==> src/rtl/muldiv_seq.sv <==
`default_nettype none
// ============================================================================
// Module   : muldiv_seq
// Brief    : Iterative RV32M multiply/divide sequencer. Shift-add multiply or
//            restoring divide, one bit per cycle, with sign fix-up and a
//            one-cycle exdone pulse on completion.
// Revision : 1.0  initial release
// ============================================================================
module muldiv_seq #(
    parameter int XLEN = 32
) (
    input  logic            clk,
    input  logic            rst,
    input  logic            start,
    input  logic [2:0]      op,
    input  logic [XLEN-1:0] opa,
    input  logic [XLEN-1:0] opb,
    output logic            busy,
    output logic            exdone,
    output logic [XLEN-1:0] result
);

    typedef enum logic [2:0] {
        S_IDLE = 3'd0,
        S_PREP = 3'd1,
        S_ITER = 3'd2,
        S_FIX  = 3'd3,
        S_DONE = 3'd4
    } state_t;

    localparam int                 CW         = $clog2(XLEN + 1);
    localparam logic [CW-1:0]      C_ITERS    = CW'(XLEN);
    localparam logic [CW-1:0]      C_CNT_ONE  = CW'(1);
    localparam logic [XLEN-1:0]    C_ZERO     = '0;
    localparam logic [XLEN-1:0]    C_ONES     = '1;
    localparam logic [XLEN-1:0]    C_ONE      = XLEN'(1);
    localparam logic [2*XLEN-1:0]  C_ONE_2X   = (2*XLEN)'(1);
    localparam logic [XLEN-1:0]    C_MIN_NEG  = {1'b1, {(XLEN-1){1'b0}}};

    localparam logic [2:0] C_OP_MUL    = 3'b000;
    localparam logic [2:0] C_OP_MULH   = 3'b001;
    localparam logic [2:0] C_OP_MULHSU = 3'b010;
    localparam logic [2:0] C_OP_MULHU  = 3'b011;
    localparam logic [2:0] C_OP_DIV    = 3'b100;
    localparam logic [2:0] C_OP_DIVU   = 3'b101;
    localparam logic [2:0] C_OP_REM    = 3'b110;

    state_t              r_state;
    logic [2:0]          r_op;
    logic [XLEN-1:0]     r_opa;
    logic [XLEN-1:0]     r_opb;
    logic [CW-1:0]       r_cnt;
    // Multiply: {product_hi, multiplier/product_lo}. Divide: {remainder, quotient}.
    logic [2*XLEN-1:0]   r_acc;
    // Multiplicand magnitude (multiply) or divisor magnitude (divide).
    logic [XLEN-1:0]     r_opnd;
    logic                r_neg_main;
    logic                r_neg_rem;

    logic                w_is_div;
    logic                w_a_signed;
    logic                w_b_signed;
    logic                w_sign_a;
    logic                w_sign_b;
    logic [XLEN-1:0]     w_mag_a;
    logic [XLEN-1:0]     w_mag_b;
    logic                w_div_zero;
    logic                w_div_ovf;
    logic [XLEN:0]       w_sum;
    logic [2*XLEN-1:0]   w_mul_next;
    logic [XLEN:0]       w_rem_sh;
    logic                w_ge;
    logic [XLEN-1:0]     w_diff;
    logic [2*XLEN-1:0]   w_div_next;
    logic [2*XLEN-1:0]   w_prod;
    logic [XLEN-1:0]     w_quot;
    logic [XLEN-1:0]     w_rem;
    logic [XLEN-1:0]     w_fix_sel;

    // Operand conditioning, one iteration step and final sign fix-up/selection.
    always_comb begin
        w_is_div   = r_op[2];
        w_a_signed = (r_op == C_OP_MULH) || (r_op == C_OP_MULHSU) ||
                     (r_op == C_OP_DIV)  || (r_op == C_OP_REM);
        w_b_signed = (r_op == C_OP_MULH) || (r_op == C_OP_DIV) || (r_op == C_OP_REM);
        w_sign_a   = w_a_signed & r_opa[XLEN-1];
        w_sign_b   = w_b_signed & r_opb[XLEN-1];
        w_mag_a    = w_sign_a ? (~r_opa + C_ONE) : r_opa;
        w_mag_b    = w_sign_b ? (~r_opb + C_ONE) : r_opb;

        // Special divide cases bypass the iteration entirely.
        w_div_zero = w_is_div && (r_opb == C_ZERO);
        w_div_ovf  = w_is_div && !r_op[0] && (r_opa == C_MIN_NEG) && (r_opb == C_ONES);

        // Shift-add multiply: conditional add into the upper half, then shift
        // right with the adder carry entering at the top.
        w_sum      = {1'b0, r_acc[2*XLEN-1:XLEN]} + {1'b0, r_opnd};
        w_mul_next = r_acc[0] ? {w_sum, r_acc[XLEN-1:1]} : {1'b0, r_acc[2*XLEN-1:1]};

        // Restoring divide: the shifted remainder needs one extra bit because
        // the divisor magnitude can use the full XLEN.
        w_rem_sh   = {r_acc[2*XLEN-1:XLEN], r_acc[XLEN-1]};
        w_ge       = (w_rem_sh >= {1'b0, r_opnd});
        w_diff     = w_rem_sh[XLEN-1:0] - r_opnd;
        w_div_next = w_ge ? {w_diff, r_acc[XLEN-2:0], 1'b1}
                          : {w_rem_sh[XLEN-1:0], r_acc[XLEN-2:0], 1'b0};

        w_prod     = r_neg_main ? (~r_acc + C_ONE_2X) : r_acc;
        w_quot     = r_neg_main ? (~r_acc[XLEN-1:0] + C_ONE) : r_acc[XLEN-1:0];
        w_rem      = r_neg_rem ? (~r_acc[2*XLEN-1:XLEN] + C_ONE) : r_acc[2*XLEN-1:XLEN];

        case (r_op)
            C_OP_MUL:                          w_fix_sel = w_prod[XLEN-1:0];
            C_OP_MULH, C_OP_MULHSU, C_OP_MULHU: w_fix_sel = w_prod[2*XLEN-1:XLEN];
            C_OP_DIV, C_OP_DIVU:               w_fix_sel = w_quot;
            default:                           w_fix_sel = w_rem;
        endcase
    end

    // Sequencer FSM with registered busy/exdone/result.
    always_ff @(posedge clk) begin
        if (rst) begin
            r_state    <= S_IDLE;
            r_op       <= 3'b000;
            r_opa      <= C_ZERO;
            r_opb      <= C_ZERO;
            r_cnt      <= '0;
            r_acc      <= '0;
            r_opnd     <= C_ZERO;
            r_neg_main <= 1'b0;
            r_neg_rem  <= 1'b0;
            busy       <= 1'b0;
            exdone     <= 1'b0;
            result     <= C_ZERO;
        end else begin
            case (r_state)
                S_IDLE, S_DONE: begin
                    exdone <= 1'b0;
                    if (start) begin
                        r_op    <= op;
                        r_opa   <= opa;
                        r_opb   <= opb;
                        r_cnt   <= C_ITERS;
                        busy    <= 1'b1;
                        r_state <= S_PREP;
                    end else begin
                        r_state <= S_IDLE;
                    end
                end
                S_PREP: begin
                    r_neg_main <= w_sign_a ^ w_sign_b;
                    r_neg_rem  <= w_sign_a;
                    if (w_is_div) begin
                        r_acc  <= {C_ZERO, w_mag_a};
                        r_opnd <= w_mag_b;
                    end else begin
                        r_acc  <= {C_ZERO, w_mag_b};
                        r_opnd <= w_mag_a;
                    end
                    if (w_div_zero) begin
                        // Quotient all ones, remainder is the raw dividend.
                        result  <= r_op[1] ? r_opa : C_ONES;
                        busy    <= 1'b0;
                        exdone  <= 1'b1;
                        r_state <= S_DONE;
                    end else if (w_div_ovf) begin
                        result  <= r_op[1] ? C_ZERO : C_MIN_NEG;
                        busy    <= 1'b0;
                        exdone  <= 1'b1;
                        r_state <= S_DONE;
                    end else begin
                        r_state <= S_ITER;
                    end
                end
                S_ITER: begin
                    r_acc <= w_is_div ? w_div_next : w_mul_next;
                    r_cnt <= r_cnt - C_CNT_ONE;
                    if (r_cnt == C_CNT_ONE) begin
                        r_state <= S_FIX;
                    end
                end
                S_FIX: begin
                    result  <= w_fix_sel;
                    busy    <= 1'b0;
                    exdone  <= 1'b1;
                    r_state <= S_DONE;
                end
                default: begin
                    busy    <= 1'b0;
                    exdone  <= 1'b0;
                    r_state <= S_IDLE;
                end
            endcase
        end
    end

endmodule
`default_nettype wire

==> config.mk <==
export PLATFORM = ihp-sg13g2
export DESIGN_NAME = muldiv_seq
export DESIGN_NICKNAME = d
export VERILOG_FILES = /design/src/rtl/muldiv_seq.sv
export SDC_FILE = /design/constraint.sdc
export NUM_CORES = 1
export LEC_CHECK = 0
export BUFFER_PORTS_ARGS = -buffer_cell sg13g2_buf_2
export CAP_MARGIN = 25
export CORE_MARGIN = 24
export CORE_UTILIZATION = 57
export CTS_CLUSTER_SIZE = 4
export DETAILED_ROUTE_END_ITERATION = 8
export GPL_TIMING_DRIVEN = 0
export HOLD_SLACK_MARGIN = 0.08
export PLACE_DENSITY_LB_ADDON = 0.12
export SYNTH_ARGS = -nofsm -noshare
export SYNTH_HDL_FRONTEND = slang
export SYNTH_SLANG_ARGS = --single-unit
==> constraint.sdc <==
create_clock -name clk -period 2.8 [get_ports clk]
set_input_delay 0.56 -clock clk [delete_from_list [all_inputs] [get_ports clk]]
set_output_delay 0.56 -clock clk [all_outputs]
set_load 0.05 [all_outputs]
==> ihp-sg13g2_excerpts/config.mk <==
# Some lines of ihp-sg13g2/config.mk
# The design's config.mk overrides what is set with ?=.
export DONT_USE_CELLS += \
sg13g2_lgcp_1 \
sg13g2_sighold \
sg13g2_slgcp_1 \
sg13g2_dfrbp_2
export IO_PLACER_V ?= Metal2
export IO_PLACER_H ?= Metal3
export CORE_MARGIN ?= 17.5
export PLACE_DENSITY ?= 0.65
export MIN_ROUTING_LAYER    ?= Metal2
export MAX_ROUTING_LAYER    ?= Metal5
==> ihp-sg13g2_excerpts/tech.lef <==
# Some lines of ihp-sg13g2/lef/sg13g2_tech.lef
LAYER Metal1
  TYPE ROUTING ;
  DIRECTION HORIZONTAL ;
  PITCH 0.42 ;
  WIDTH 0.16 ;
END Metal1
LAYER Metal2
  TYPE ROUTING ;
  DIRECTION VERTICAL ;
  PITCH 0.48 ;
  WIDTH 0.20 ;
END Metal2
LAYER Metal3
  TYPE ROUTING ;
  DIRECTION HORIZONTAL ;
  PITCH 0.42 ;
  WIDTH 0.20 ;
END Metal3
LAYER Metal4
  TYPE ROUTING ;
  DIRECTION VERTICAL ;
  PITCH 0.48 ;
  WIDTH 0.20 ;
END Metal4
LAYER Metal5
  TYPE ROUTING ;
  DIRECTION HORIZONTAL ;
  PITCH 0.42 ;
  WIDTH 0.20 ;
END Metal5
# Some lines of ihp-sg13g2/lef/sg13g2_stdcell.lef
SITE CoreSite
  CLASS CORE ;
  SIZE 0.48 BY 3.78 ;
END CoreSite
==> ihp-sg13g2_excerpts/setRC.tcl <==
# Some lines of ihp-sg13g2/setRC.tcl
# kohm/um and pF/um, for estimates until the routed wires are extracted.
set_layer_rc -layer Metal2 -resistance 2.53519E-03 -capacitance 1.69121E-04
set_layer_rc -layer Metal3 -resistance 1.54329E-03 -capacitance 1.82832E-04
set_layer_rc -layer Metal4 -resistance 6.31424E-04 -capacitance 1.66454E-04
set_layer_rc -layer Metal5 -resistance 6.84051E-04 -capacitance 8.57431E-05
set_wire_rc -signal -resistance 2.07259E-03 -capacitance 1.73072E-04
set_wire_rc -clock -resistance 2.48603E-03 -capacitance 1.44812E-04
==> ihp-sg13g2_excerpts/cells.lib <==
/* An excerpt, not the whole library; the values are those that the flow read. It holds, for a
   selection of cell families, the type with the most total area after synthesis. It also covers
   part of the worst setup path after layout. Delay tables are given for some arcs of that path. The
   other tables are samples, cut to their first index points. Other cells, attributes and tables are
   omitted. */
/* ihp-sg13g2/lib/sg13g2_stdcell_typ_1p20V_25C.lib */
library (sg13g2_stdcell_typ_1p20V_25C) {
  delay_model : table_lookup;
  capacitive_load_unit (1,pf);
  leakage_power_unit : "1pW";
  time_unit : "1ns";
  voltage_unit : "1V";
  input_threshold_pct_fall : 50;
  input_threshold_pct_rise : 50;
  nom_temperature : 25;
  nom_voltage : 1.2;
  output_threshold_pct_fall : 50;
  output_threshold_pct_rise : 50;
  slew_lower_threshold_pct_fall : 20;
  slew_lower_threshold_pct_rise : 20;
  slew_upper_threshold_pct_fall : 80;
  slew_upper_threshold_pct_rise : 80;
  operating_conditions (sg13g2_stdcell_typ_1p20V_25C) {
    process : 1;
    temperature : 25;
    voltage : 1.2;
  }
  lu_table_template (TIMING_DELAY_7x7ds1) {
    variable_1 : input_net_transition;
    variable_2 : total_output_net_capacitance;
  }
  power_lut_template (passive_POWER_7x1ds1) {
    variable_1 : input_transition_time;
  }
  cell (sg13g2_a21oi_1) {
    area : 9.072;
    cell_leakage_power : 114.477;
    pin (Y) {
      direction : "output";
      function : "!((A1*A2)+B1)";
    }
    pin (A1) {
      direction : "input";
      capacitance : 0.00301392;
      rise_capacitance : 0.00298592;
      fall_capacitance : 0.00304192;
    }
    pin (A2) {
      direction : "input";
      capacitance : 0.00304949;
      rise_capacitance : 0.00309582;
      fall_capacitance : 0.00300316;
    }
    pin (B1) {
      direction : "input";
      capacitance : 0.00287829;
      rise_capacitance : 0.0029488;
      fall_capacitance : 0.00280779;
    }
  }
  cell (sg13g2_dfrbpq_1) {
    area : 48.9888;
    cell_leakage_power : 510.516;
    pin (Q) {
      direction : "output";
      function : "IQ";
    }
    pin (CLK) {
      direction : "input";
      capacitance : 0.00276968;
      rise_capacitance : 0.00296935;
      fall_capacitance : 0.00253673;
      internal_power () {
        rise_power (passive_POWER_7x1ds1) {
          index_1 ("0.0186, 0.0966, 0.174");
          values ( \
            "0.0110468, 0.0106605, 0.0106869" \
          );
        }
      }
    }
    pin (D) {
      direction : "input";
      capacitance : 0.00141962;
      rise_capacitance : 0.00140953;
      fall_capacitance : 0.00142972;
    }
    pin (RESET_B) {
      direction : "input";
      capacitance : 0.00508666;
      rise_capacitance : 0.00509659;
      fall_capacitance : 0.00507838;
    }
    ff (IQ,IQN) {
      clear : "RESET_B'";
      clocked_on : "CLK";
      next_state : "D";
    }
  }
  cell (sg13g2_nand2_1) {
    area : 7.2576;
    cell_leakage_power : 81.2456;
    pin (Y) {
      direction : "output";
      function : "!(A*B)";
    }
    pin (A) {
      direction : "input";
      capacitance : 0.00288593;
      rise_capacitance : 0.00292764;
      fall_capacitance : 0.00284422;
    }
    pin (B) {
      direction : "input";
      capacitance : 0.00297812;
      rise_capacitance : 0.00309603;
      fall_capacitance : 0.0028602;
    }
  }
  cell (sg13g2_nand3_1) {
    area : 9.072;
    pin (Y) {
      direction : "output";
      function : "!(A*B*C)";
      timing () {
        related_pin : "B";
        timing_sense : negative_unate;
        timing_type : combinational;
        cell_fall (TIMING_DELAY_7x7ds1) {
          index_1 ("0.0186, 0.0966, 0.174, 0.3294, 0.6408, 1.263, 2.5074");
          index_2 ("0.001, 0.0234, 0.039, 0.0648, 0.108, 0.18, 0.3");
          values ( \
            "0.0533148, 0.188643, 0.281644, 0.435409, 0.692412, 1.12095, 1.83511", \
            "0.0793009, 0.223065, 0.316535, 0.470481, 0.727995, 1.15692, 1.87092", \
            "0.0964369, 0.254611, 0.349713, 0.504202, 0.761771, 1.19054, 1.9057", \
            "0.119542, 0.308527, 0.411013, 0.569884, 0.82877, 1.25777, 1.97299", \
            "0.151558, 0.395689, 0.514605, 0.689952, 0.960926, 1.39386, 2.10871", \
            "0.19783, 0.52577, 0.675432, 0.886294, 1.19177, 1.65365, 2.38264", \
            "0.268195, 0.709684, 0.911292, 1.18024, 1.55747, 2.09096, 2.88425" \
          );
        }
      }
    }
    pin (A) {
      direction : "input";
      capacitance : 0.00287977;
      rise_capacitance : 0.00291574;
      fall_capacitance : 0.0028438;
    }
    pin (B) {
      direction : "input";
      capacitance : 0.00300949;
      rise_capacitance : 0.00311491;
      fall_capacitance : 0.00290407;
    }
    pin (C) {
      direction : "input";
      capacitance : 0.00297917;
      rise_capacitance : 0.00310025;
      fall_capacitance : 0.00285809;
    }
  }
  cell (sg13g2_o21ai_1) {
    area : 9.072;
    cell_leakage_power : 126.64;
    pin (Y) {
      direction : "output";
      function : "!((A1+A2)*B1)";
    }
    pin (A1) {
      direction : "input";
      capacitance : 0.00337155;
      rise_capacitance : 0.00346418;
      fall_capacitance : 0.00327892;
    }
    pin (A2) {
      direction : "input";
      capacitance : 0.0033406;
      rise_capacitance : 0.00352754;
      fall_capacitance : 0.00315366;
    }
    pin (B1) {
      direction : "input";
      capacitance : 0.00320963;
      rise_capacitance : 0.00329962;
      fall_capacitance : 0.00311964;
    }
  }
  cell (sg13g2_or2_1) {
    area : 9.072;
    pin (X) {
      direction : "output";
      function : "(A+B)";
      timing () {
        related_pin : "B";
        timing_sense : positive_unate;
        timing_type : combinational;
        cell_fall (TIMING_DELAY_7x7ds1) {
          index_1 ("0.0186, 0.0966, 0.174, 0.3294, 0.6408, 1.263, 2.5074");
          index_2 ("0.001, 0.0234, 0.039, 0.0648, 0.108, 0.18, 0.3");
          values ( \
            "0.0860163, 0.150795, 0.186651, 0.244755, 0.340859, 0.500857, 0.767174", \
            "0.117977, 0.183621, 0.219802, 0.277703, 0.373874, 0.533891, 0.800031", \
            "0.140645, 0.207804, 0.244218, 0.302437, 0.398807, 0.558768, 0.825166", \
            "0.173712, 0.24389, 0.280525, 0.338969, 0.435678, 0.595908, 0.862273", \
            "0.219241, 0.296161, 0.333912, 0.39195, 0.488291, 0.648049, 0.914875", \
            "0.278542, 0.368128, 0.406942, 0.465618, 0.561354, 0.720658, 0.987016", \
            "0.355177, 0.464747, 0.507278, 0.568846, 0.667107, 0.827075, 1.09223" \
          );
        }
      }
    }
    pin (A) {
      direction : "input";
      capacitance : 0.00246875;
      rise_capacitance : 0.0024593;
      fall_capacitance : 0.00247819;
    }
    pin (B) {
      direction : "input";
      capacitance : 0.00229712;
      rise_capacitance : 0.00234896;
      fall_capacitance : 0.00224527;
    }
  }
}
# ---- After elaboration in Yosys (flattened, before gate mapping)
# Index checks and enable logic that the tools add are counted.
dict set report op_classes {
  addsub 8
  mul 0
  div 0
  n_lt_le_gt_ge 1
  eq_ne 16
  n_shift 0
  n_mux 31
  n_bitwise 9
  reduce_logical 24
}
# operator count
set ops {}
lappend ops {{32-bit two-way mux} 10}
lappend ops {{64-bit two-way mux} 4}
lappend ops {{32-bit by 1-bit adder with 32-bit output, second input constant} 4}
lappend ops {{32-bit inverter} 4}
lappend ops {{64-bit one-hot mux with 2 select lines} 1}
lappend ops {{32-bit one-hot mux with 3 select lines} 1}
lappend ops {{64-bit by 1-bit adder with 64-bit output, second input constant} 1}
lappend ops {{32-bit == test, second input constant} 2}
lappend ops {{64-bit inverter} 1}
lappend ops {{32-bit one-hot mux with 2 select lines} 1}
lappend ops {{32-bit by 32-bit adder with 33-bit output} 1}
lappend ops {{33-bit by 32-bit greater-or-equal comparator with 1-bit output} 1}
lappend ops {{32-bit zero test} 1}
lappend ops {{32-bit subtractor} 1}
lappend ops {{3-bit by 2-bit == test with 1-bit output, second input constant} 4}
lappend ops {{3-bit == test, second input constant} 4}
lappend ops {{3-bit one-hot mux with 4 select lines} 1}
lappend ops {{6-bit one-hot mux with 2 select lines} 1}
lappend ops {{3-bit two-way mux} 3}
lappend ops {{2-bit AND reduction} 4}
lappend ops {{3-bit by 1-bit == test with 1-bit output, second input constant} 2}
lappend ops {{6-bit by 1-bit == test with 1-bit output, second input constant} 1}
lappend ops {{3-bit zero test} 2}
lappend ops {{1-bit two-way mux} 6}
lappend ops {{15 further kinds} 28}
dict set report word_totals {
  reg_bits 208
  latch_bits 0
  mem_bits_rw 0
  mem_bits_ro 0
  n_memories 0
}

# ---- Longest topological paths before layout
dict set report depth {
  word_depth 8
  depth_mapped 23
}

# ---- Least setup slack after synthesis
# No wires, ideal clock.
dict set report synth_timing {
  path_type {register to register}
  from {reg r_opa[0]}
  to {reg result[0]}
  setup_time_ps 119
  t_arrival_ps 2563
  required_ps 2681
  path_slack_ps 117
  path_stages_with_launch 23
  n_path_buf 9
  synth_period_minus_slack_ps 2683
  path_cell_list {dfrbpq_1 buf_4 or4_1 buf_4 nor4_2 nand4_1 nor2_2 nand4_1 buf_2 or3_1 buf_4 or3_1 buf_2 or3_1 buf_4 nor4_2 and4_1 o21ai_1 buf_4 nor2b_1 buf_4 buf_8 a21o_1}
}
dict set report synth_between {
  elab_chain_cells 5
  word_cells_on_any_way 8
}
# element line
set synth_lines {}
lappend synth_lines {{from (decl)} 50} ;# logic [XLEN-1:0] r_opa;
lappend synth_lines {{from (signal assigned)} 141} ;# r_opa <= opa;
lappend synth_lines {{32-bit == test} 93} ;# w_div_ovf = w_is_div && !r_op[0] && (r_opa == C_MIN_NEG) && (r_opb == C_ONES);
lappend synth_lines {{1-bit logical AND (2 in series)} 93}
lappend synth_lines {{3-bit != test (no line)} n/a}
lappend synth_lines {{2-bit AND reduction (no line)} n/a}
lappend synth_lines {{to (signal assigned)} 162} ;# result <= r_op[1] ? r_opa : C_ONES;
lappend synth_lines {{to (signal assigned)} 167} ;# result <= r_op[1] ? C_ZERO : C_MIN_NEG;
lappend synth_lines {{to (signal assigned)} 183} ;# result <= w_fix_sel;
lappend synth_lines {{to (decl)} 20} ;# output logic [XLEN-1:0] result
# Several ways; a longest one is shown, not always the timed one.
# A chain may end at the register's enable or synchronous reset.

# ---- Worst setup path after layout
dict set report layout_timing {
  from {reg r_opnd[18]}
  to {reg r_acc[53]}
}
dict set report layout_between {
  elab_chain_cells 4
  word_cells_on_any_way 7
}
# element line
set layout_lines {}
lappend layout_lines {{from (decl)} 56} ;# logic [XLEN-1:0] r_opnd;
lappend layout_lines {{from (signal assigned)} 155} ;# r_opnd <= w_mag_b;
lappend layout_lines {{from (signal assigned)} 158} ;# r_opnd <= w_mag_a;
lappend layout_lines {{32-bit by 32-bit adder with 33-bit output (tied with other cells)} 97} ;# w_sum = {1'b0, r_acc[2*XLEN-1:XLEN]} + {1'b0, r_opnd};
lappend layout_lines {{64-bit two-way mux (on tied branches)} {98, 105}}
lappend layout_lines {{64-bit two-way mux *} 176} ;# r_acc <= w_is_div ? w_div_next : w_mul_next;
lappend layout_lines {{64-bit one-hot mux with 2 select lines *} 136} ;# case (r_state)
lappend layout_lines {{to (signal assigned)} 154} ;# r_acc <= {C_ZERO, w_mag_a};
lappend layout_lines {{to (signal assigned)} 157} ;# r_acc <= {C_ZERO, w_mag_b};
lappend layout_lines {{to (signal assigned)} 176}
lappend layout_lines {{to (decl)} 54} ;# logic [2*XLEN-1:0] r_acc;
# Mark *: on every way between the ends. The rest lies on a longest branch, timed or not.

# ---- Use of the excerpt's cells after synthesis
# lib_cell count area_um2
set synth_cells_by_type {}
lappend synth_cells_by_type {dfrbpq_1 208 10189.7}
lappend synth_cells_by_type {nand2_1 407 2953.8}
lappend synth_cells_by_type {o21ai_1 248 2249.9}
lappend synth_cells_by_type {a21oi_1 241 2186.4}
lappend synth_cells_by_type {nand3_1 68 616.9}
lappend synth_cells_by_type {or2_1 52 471.7}
lappend synth_cells_by_type {{types not in the excerpt (32)} 1418 15052.8}
lappend synth_cells_by_type {{all cells} 2642 33721.2}

# ---- Worst setup path after layout, arc by arc
# Extracted parasitics: loads include the wires, and delays are computed at the effective capacitance, not at the whole load.
dict set report layout_path_start {
  path_type {register to register}
  launch_clock_arrival_ns 0.3453
}
# lib_cell pins edges input_wire_delay_ns input_slew_ns fanout output_load_pF cell_delay_ns
set layout_path_arcs {}
lappend layout_path_arcs {dfrbpq_1 {CLK to Q} {rise to fall} 0.0000 0.0226 1 0.0043 0.1643}
lappend layout_path_arcs {buf_1 {A to X} {fall to fall} 0.0001 0.0233 3 0.0249 0.1130}
lappend layout_path_arcs {buf_2 {A to X} {fall to fall} 0.0002 0.0832 8 0.0438 0.1488}
lappend layout_path_arcs {nand2b_1 {A_N to Y} {fall to fall} 0.0007 0.0803 3 0.0150 0.1484}
lappend layout_path_arcs {a21oi_1 {A1 to Y} {fall to rise} 0.0001 0.1064 1 0.0084 0.1207}
lappend layout_path_arcs {o21ai_1 {A2 to Y} {rise to fall} 0.0002 0.0999 3 0.0117 0.1141}
lappend layout_path_arcs {or2_1 {B to X} {fall to fall} 0.0001 0.0951 2 0.0092 0.1414}
lappend layout_path_arcs {nor3_1 {C to Y} {fall to rise} 0.0001 0.0461 2 0.0126 0.1683}
lappend layout_path_arcs {a21oi_2 {A2 to Y} {rise to fall} 0.0001 0.1935 2 0.0115 0.1183}
lappend layout_path_arcs {a221oi_1 {B2 to Y} {fall to rise} 0.0001 0.0701 1 0.0071 0.1809}
lappend layout_path_arcs {buf_4 {A to X} {rise to rise} 0.0001 0.1544 5 0.0281 0.1574}
lappend layout_path_arcs {nand3_1 {B to Y} {rise to fall} 0.0006 0.0486 2 0.0082 0.1075}
lappend layout_path_arcs {a221oi_1 {A1 to Y} {fall to rise} 0.0001 0.0932 1 0.0090 0.2064}
lappend layout_path_arcs {buf_2 {A to X} {rise to rise} 0.0001 0.1763 2 0.0129 0.1371}
lappend layout_path_arcs {nor3_2 {C to Y} {rise to fall} 0.0002 0.0428 2 0.0111 0.0420}
lappend layout_path_arcs {o21ai_1 {A1 to Y} {fall to rise} 0.0001 0.0529 1 0.0094 0.1387}
lappend layout_path_arcs {buf_8 {A to X} {rise to rise} 0.0000 0.1275 3 0.0602 0.1267}
lappend layout_path_arcs {buf_16 {A to X} {rise to rise} 0.0013 0.0455 2 0.0216 0.0730}
lappend layout_path_arcs {buf_16 {A to X} {rise to rise} 0.0002 0.0206 2 0.0305 0.0626}
lappend layout_path_arcs {buf_2 {A to X} {rise to rise} 0.0001 0.0214 1 0.0119 0.0740}
lappend layout_path_arcs {buf_8 {A to X} {rise to rise} 0.0001 0.0349 2 0.0118 0.0680}
lappend layout_path_arcs {nand4_1 {B to Y} {rise to fall} 0.0002 0.0202 1 0.0103 0.1458}
lappend layout_path_arcs {xnor2_1 {B to Y} {fall to fall} 0.0002 0.1703 1 0.0065 0.1471}
lappend layout_path_arcs {o21ai_1 {A2 to Y} {fall to rise} 0.0001 0.0712 1 0.0029 0.0918}
dict set report layout_capture {
  t_arrival_ns 3.3469
  required_ns 3.0147
  path_slack_ns -0.3322
}

==> results.md <==
- The finished cells cover around 43000 um^2.
- After layout, the worst setup slack is -0.332 ns.
- The number of sinks on the clock net is around 210.
- The run finished, with violations left.
- The die covers 84800 um^2.
- The deepest clock path buffer count is 3.
- The worst hold path belongs to the class reg -> reg.
- The tree is rooted in a sg13g2_buf_8.
- The largest vdd supply drop is between 7 and 8 mV.
- The total CTS buffers is 61.
- The commonest register cell after synthesis is sg13g2_dfrbpq_1.
- The critical path's largest stage delay is around 0.21 ns.
- The utilization of the core after routing is 0.742.
- The critical path's top delay family is compound AO/OA/AOI/OAI gates.
- The detail route stage leaves a number of antenna-violating nets equal to 0.
- For hold timing, the worst endpoint is result[24].
- The initial utilization of the core area, before any placement, comes to 0.583.
- Entering global routing, the biggest net connects 11 pins.
- The placeable core region is 57800 um^2.
- The slowest stage cell on the critical path is sg13g2_a221oi_1.
- Setup repair after global routing could not meet its margin everywhere.
- The number of stages on the worst hold path is 2.
- The synthesized area divided by synthesized cell count is 12.8 um^2.
- After legalization and detailed placement, the total HPWL measured roughly 80000 um.
- By area the synthesized netlist is led by sg13g2_dfrbpq_1, sg13g2_nand2_1, sg13g2_o21ai_1, sg13g2_a21oi_1, sg13g2_buf_1.
- The final reports fail on setup timing.
- The endpoint of the lowest-slack register-to-register path is r_acc[53].
- The number of global-route vias before repair is 20500.
- The number of hold-repair buffers added at the cts stage is 0.
- The net count of the finished layout is 3491.
- After detailed routing, the number of remaining DRC violations is 0.
- The share of synthesized area occupied by flip-flops and latches is 0.302.
- The final period utilization is 1.12.
- The routed layout has 22700 vias.
- The repair_antennas step left the layout with diodes totalling 0.
- The routed design has 107000 um of wire.
- The storage element area is around 10000 um^2.
- After routing, the total negative slack on setup checks comes to -10.57 ns.
- Of the post-synthesis cell area, the dominant cell type holds 0.302.
- After detailed routing, the number of vias per cell comes to 6.64.
- The area growth from synthesis to layout is 27.3%.
- By area, the combinational part of the netlist is dominated by simple AND/OR/NAND/NOR gates.
- Counting flops and latches in the post-synthesis netlist gives 208.
- Pin placement for this block handled 104 I/O pins.
- The count of fill cells added during filler insertion is roughly 2700.
- The start point of the worst hold path is result[24].
- The biggest fanout along the worst timing path is 8.
- The level count of the clock H-tree is 3.
- For this run, the detailed router's first-pass iteration total came to 5.
- Sorting the synthesized cells by how often they occur yields sg13g2_nand2_1, sg13g2_buf_1, sg13g2_o21ai_1.
- The standard-cell row count is 63.
- In the global route stage, overall resource usage came out at 0.158.
- The max-slew violation total from the final report was 0.
- Counting every instance in the synthesized netlist gives 2642.
- The count of buffers inserted at the top-level ports is roughly 100.
- The average wire length per cell after detail routing is 31.4 um.
- The capturing element type of the critical path is a flop.
- The critical path is of the reg -> reg type.
- The distinct cell type count of the synthesized netlist is 38.
- The proportion of synthesized area in mux cells is 0.0366.
- Timing analysis after detailed placement gives a worst setup slack of -0.787 ns.
- The total overflow reported by the global router is 0.
- The die span in y is between 200 and 300 um.
- The signal on the critical path passes through buf_1 -> buf_2 -> nand2b_1 -> a21oi_1 -> o21ai_1 -> or2_1 -> nor3_1 -> a21oi_2 -> a221oi_1 -> buf_4 -> nand3_1 -> a221oi_1 -> buf_2 -> nor3_2 -> o21ai_1 -> buf_8 -> buf_16 -> buf_16 -> buf_2 -> buf_8 -> nand4_1 -> xnor2_1 -> o21ai_1.
- The time the final worst path needs with I/O delays and setup is 3.13 ns.
- Power spread over the standard cell area amounts to 263 nW/um^2.
- The cell area after placement is 37500 um^2.
- The number of max-fanout violations in the final report is 0.
- For the worst-skew pair, the clock arrives at the later sink with an insertion delay of roughly 0.35 ns.
- The most numerous cell in the Yosys netlist is sg13g2_nand2_1.
- The worst-case clock skew is roughly 0.024 ns.
- In this run the critical register-to-register path is launched from r_opnd[18].
- The required time of the worst setup path is roughly 3 ns.
- The number of antenna violations at the first check in global routing is 0.
- The worst pin sits at a relative slew slack of 0.825.
- The routability congestion estimate from global placement is 0.544.
- TritonCTS built the clock tree.
- The static leakage is 1230 nW.
- The count of routing violations after the opening detailed-route iteration is roughly 2500.
- The max-cap violation count is 0.
- The footprint of the multi-input gates is ~20000 um^2.
- The fraction of the mapped netlist area in compound gates was 0.189.
- The count of final hold-check violations came to 0.
- The reg-to-reg setup timing slack is -0.33 ns.
- The setup violation total in the final timing report is between 60 and 70.
- Of the total synthesized cell area, the portion taken by XOR and XNOR cells is 0.0934.
- The synthesis warning total is 1.
- The basic-gate share of the synthesized area counting and, or, nand and nor cells is 0.267.
- The flow inserted 0 tap cells.
- The maximum frequency from static timing analysis is 319 MHz.
- Counting cells, the worst reg-to-reg path comes to 23.
- The share of post-route cells with drive strength above 1 is 0.119.
- The final total power is 11.3 mW.
- The horizontal extent of the die is ~290 um.
- The count of buffer and inverter cells on the critical path is 9.
- Clock-pin slew was measured on the worst setup and hold paths at roughly 0.02 ns.
- sg13g2_dfrbpq_1 takes more of the synthesized area than any other cell.
- The type of element launching the critical path is a flop.
- The endpoint arrival time on the critical path is 3.35 ns.
- The transition time at the pin with the least slew margin is 0.440 ns.
- The first global-routing pass estimated 153000 um of wire.
- The mapped netlist covers 33700 um^2.
## through the flow
step           std cells  hold WS (ns)
2_1_floorplan       2849         0.283
3_3_place_gp        2951         0.275
3_5_place_dp        3133         0.278
4_1_cts             3360         0.282
5_1_grt             3423         0.297
6_report            3423         0.277
## layer usage
metal / GRT usage / wire length (um) / vias to the layer above
Metal5: 0.000567 / 679 / -
Metal4: 0.0425 / 17000 / 104
Metal3: 0.230 / 42800 / 1926
Metal2: 0.378 / 46900 / 10300
Metal1: - / - / 10400
## state kept, by name, indices dropped and copies added, names as in the netlist
| signal | flops |
|---|---|
| r_state | 3 |
| r_opa | 32 |
| r_neg_main | 1 |
| result | 32 |
| r_acc | 64 |
| exdone | 1 |
| r_opb | 32 |
| busy | 1 |
| r_neg_rem | 1 |
| r_op | 3 |
| r_cnt | 6 |
| r_opnd | 32 |
## power by group
group	internal [mW]	total [mW]	switching [mW]
Clock	3.11	4.38	1.27
Combinational	1.24	2.68	1.44
Sequential	4.19	4.23	0.0377
Total	8.53	11.3	2.75
## area by class of cell
| class | instances | share of cell area |
|---|---|---|
| inverter | 67 | 0.00892 |
| sequential | 208 | 0.238 |
| clock buffer | 65 | 0.0641 |
| timing repair buffer | 546 | 0.116 |
| buffer | 336 | 0.0701 |
| multi-input combinational | 1993 | 0.468 |
| tie | 208 | 0.0352 |
## how the worst max path moves through the flow
stage / from / to / cells past startpoint
global route: r_opnd[1] / r_acc[48] / 21
CTS: r_acc[31] / r_acc[32] / 20
detailed placement: r_acc[33] / r_acc[32] / 21
global placement: r_acc[0] / result[15] / 16
finish: r_opnd[18] / r_acc[53] / 23
floorplan: r_opa[0] / result[0] / 22
## worst register-to-register path, delay by kind of cell (launching register included)
kind / cells / stage delay, ns
AND/OR/NAND/NOR: 6 / 0.76
XOR/XNOR: 1 / 0.15
buffers and inverters: 9 / 0.96
flip-flops: 1 / 0.16
AO/OA/AOI/OAI: 7 / 0.97
## kinds of logic (layout without fill, tap and decap cells)
family                 count (synthesis)  in the layout
AND/OR/NAND/NOR                     1062           1062
AO/OA/AOI/OAI                        646            646
multiplexers                          68             68
flip-flops                           208            208
other                                  1            208
XOR/XNOR                             217            217
buffers and inverters                440           1014
## cells in the final DEF, fill, tap and decap left out, types with 46 or more instances in the layout
master	instances
sg13g2_a21oi_1	227
sg13g2_a221oi_1	46
sg13g2_a22oi_1	81
sg13g2_buf_1	653
sg13g2_buf_16	71
sg13g2_buf_2	155
sg13g2_dfrbpq_1	186
sg13g2_inv_1	59
sg13g2_mux2_1	68
sg13g2_nand2_1	379
sg13g2_nand2b_1	55
sg13g2_nand3_1	68
sg13g2_nand4_1	63
sg13g2_nor2_1	189
sg13g2_nor3_1	59
sg13g2_o21ai_1	248
sg13g2_or2_1	51
sg13g2_tiehi	208
sg13g2_xnor2_1	144
sg13g2_xor2_1	73
## what timing repair did
action	4_1_cts	5_1_grt
setup buffers	195	95
gates cloned	0	0
gates resized for setup	127	89
endpoints found under the setup margin	68	70
pin swaps	90	79
(Power assumes the default switching activity.)
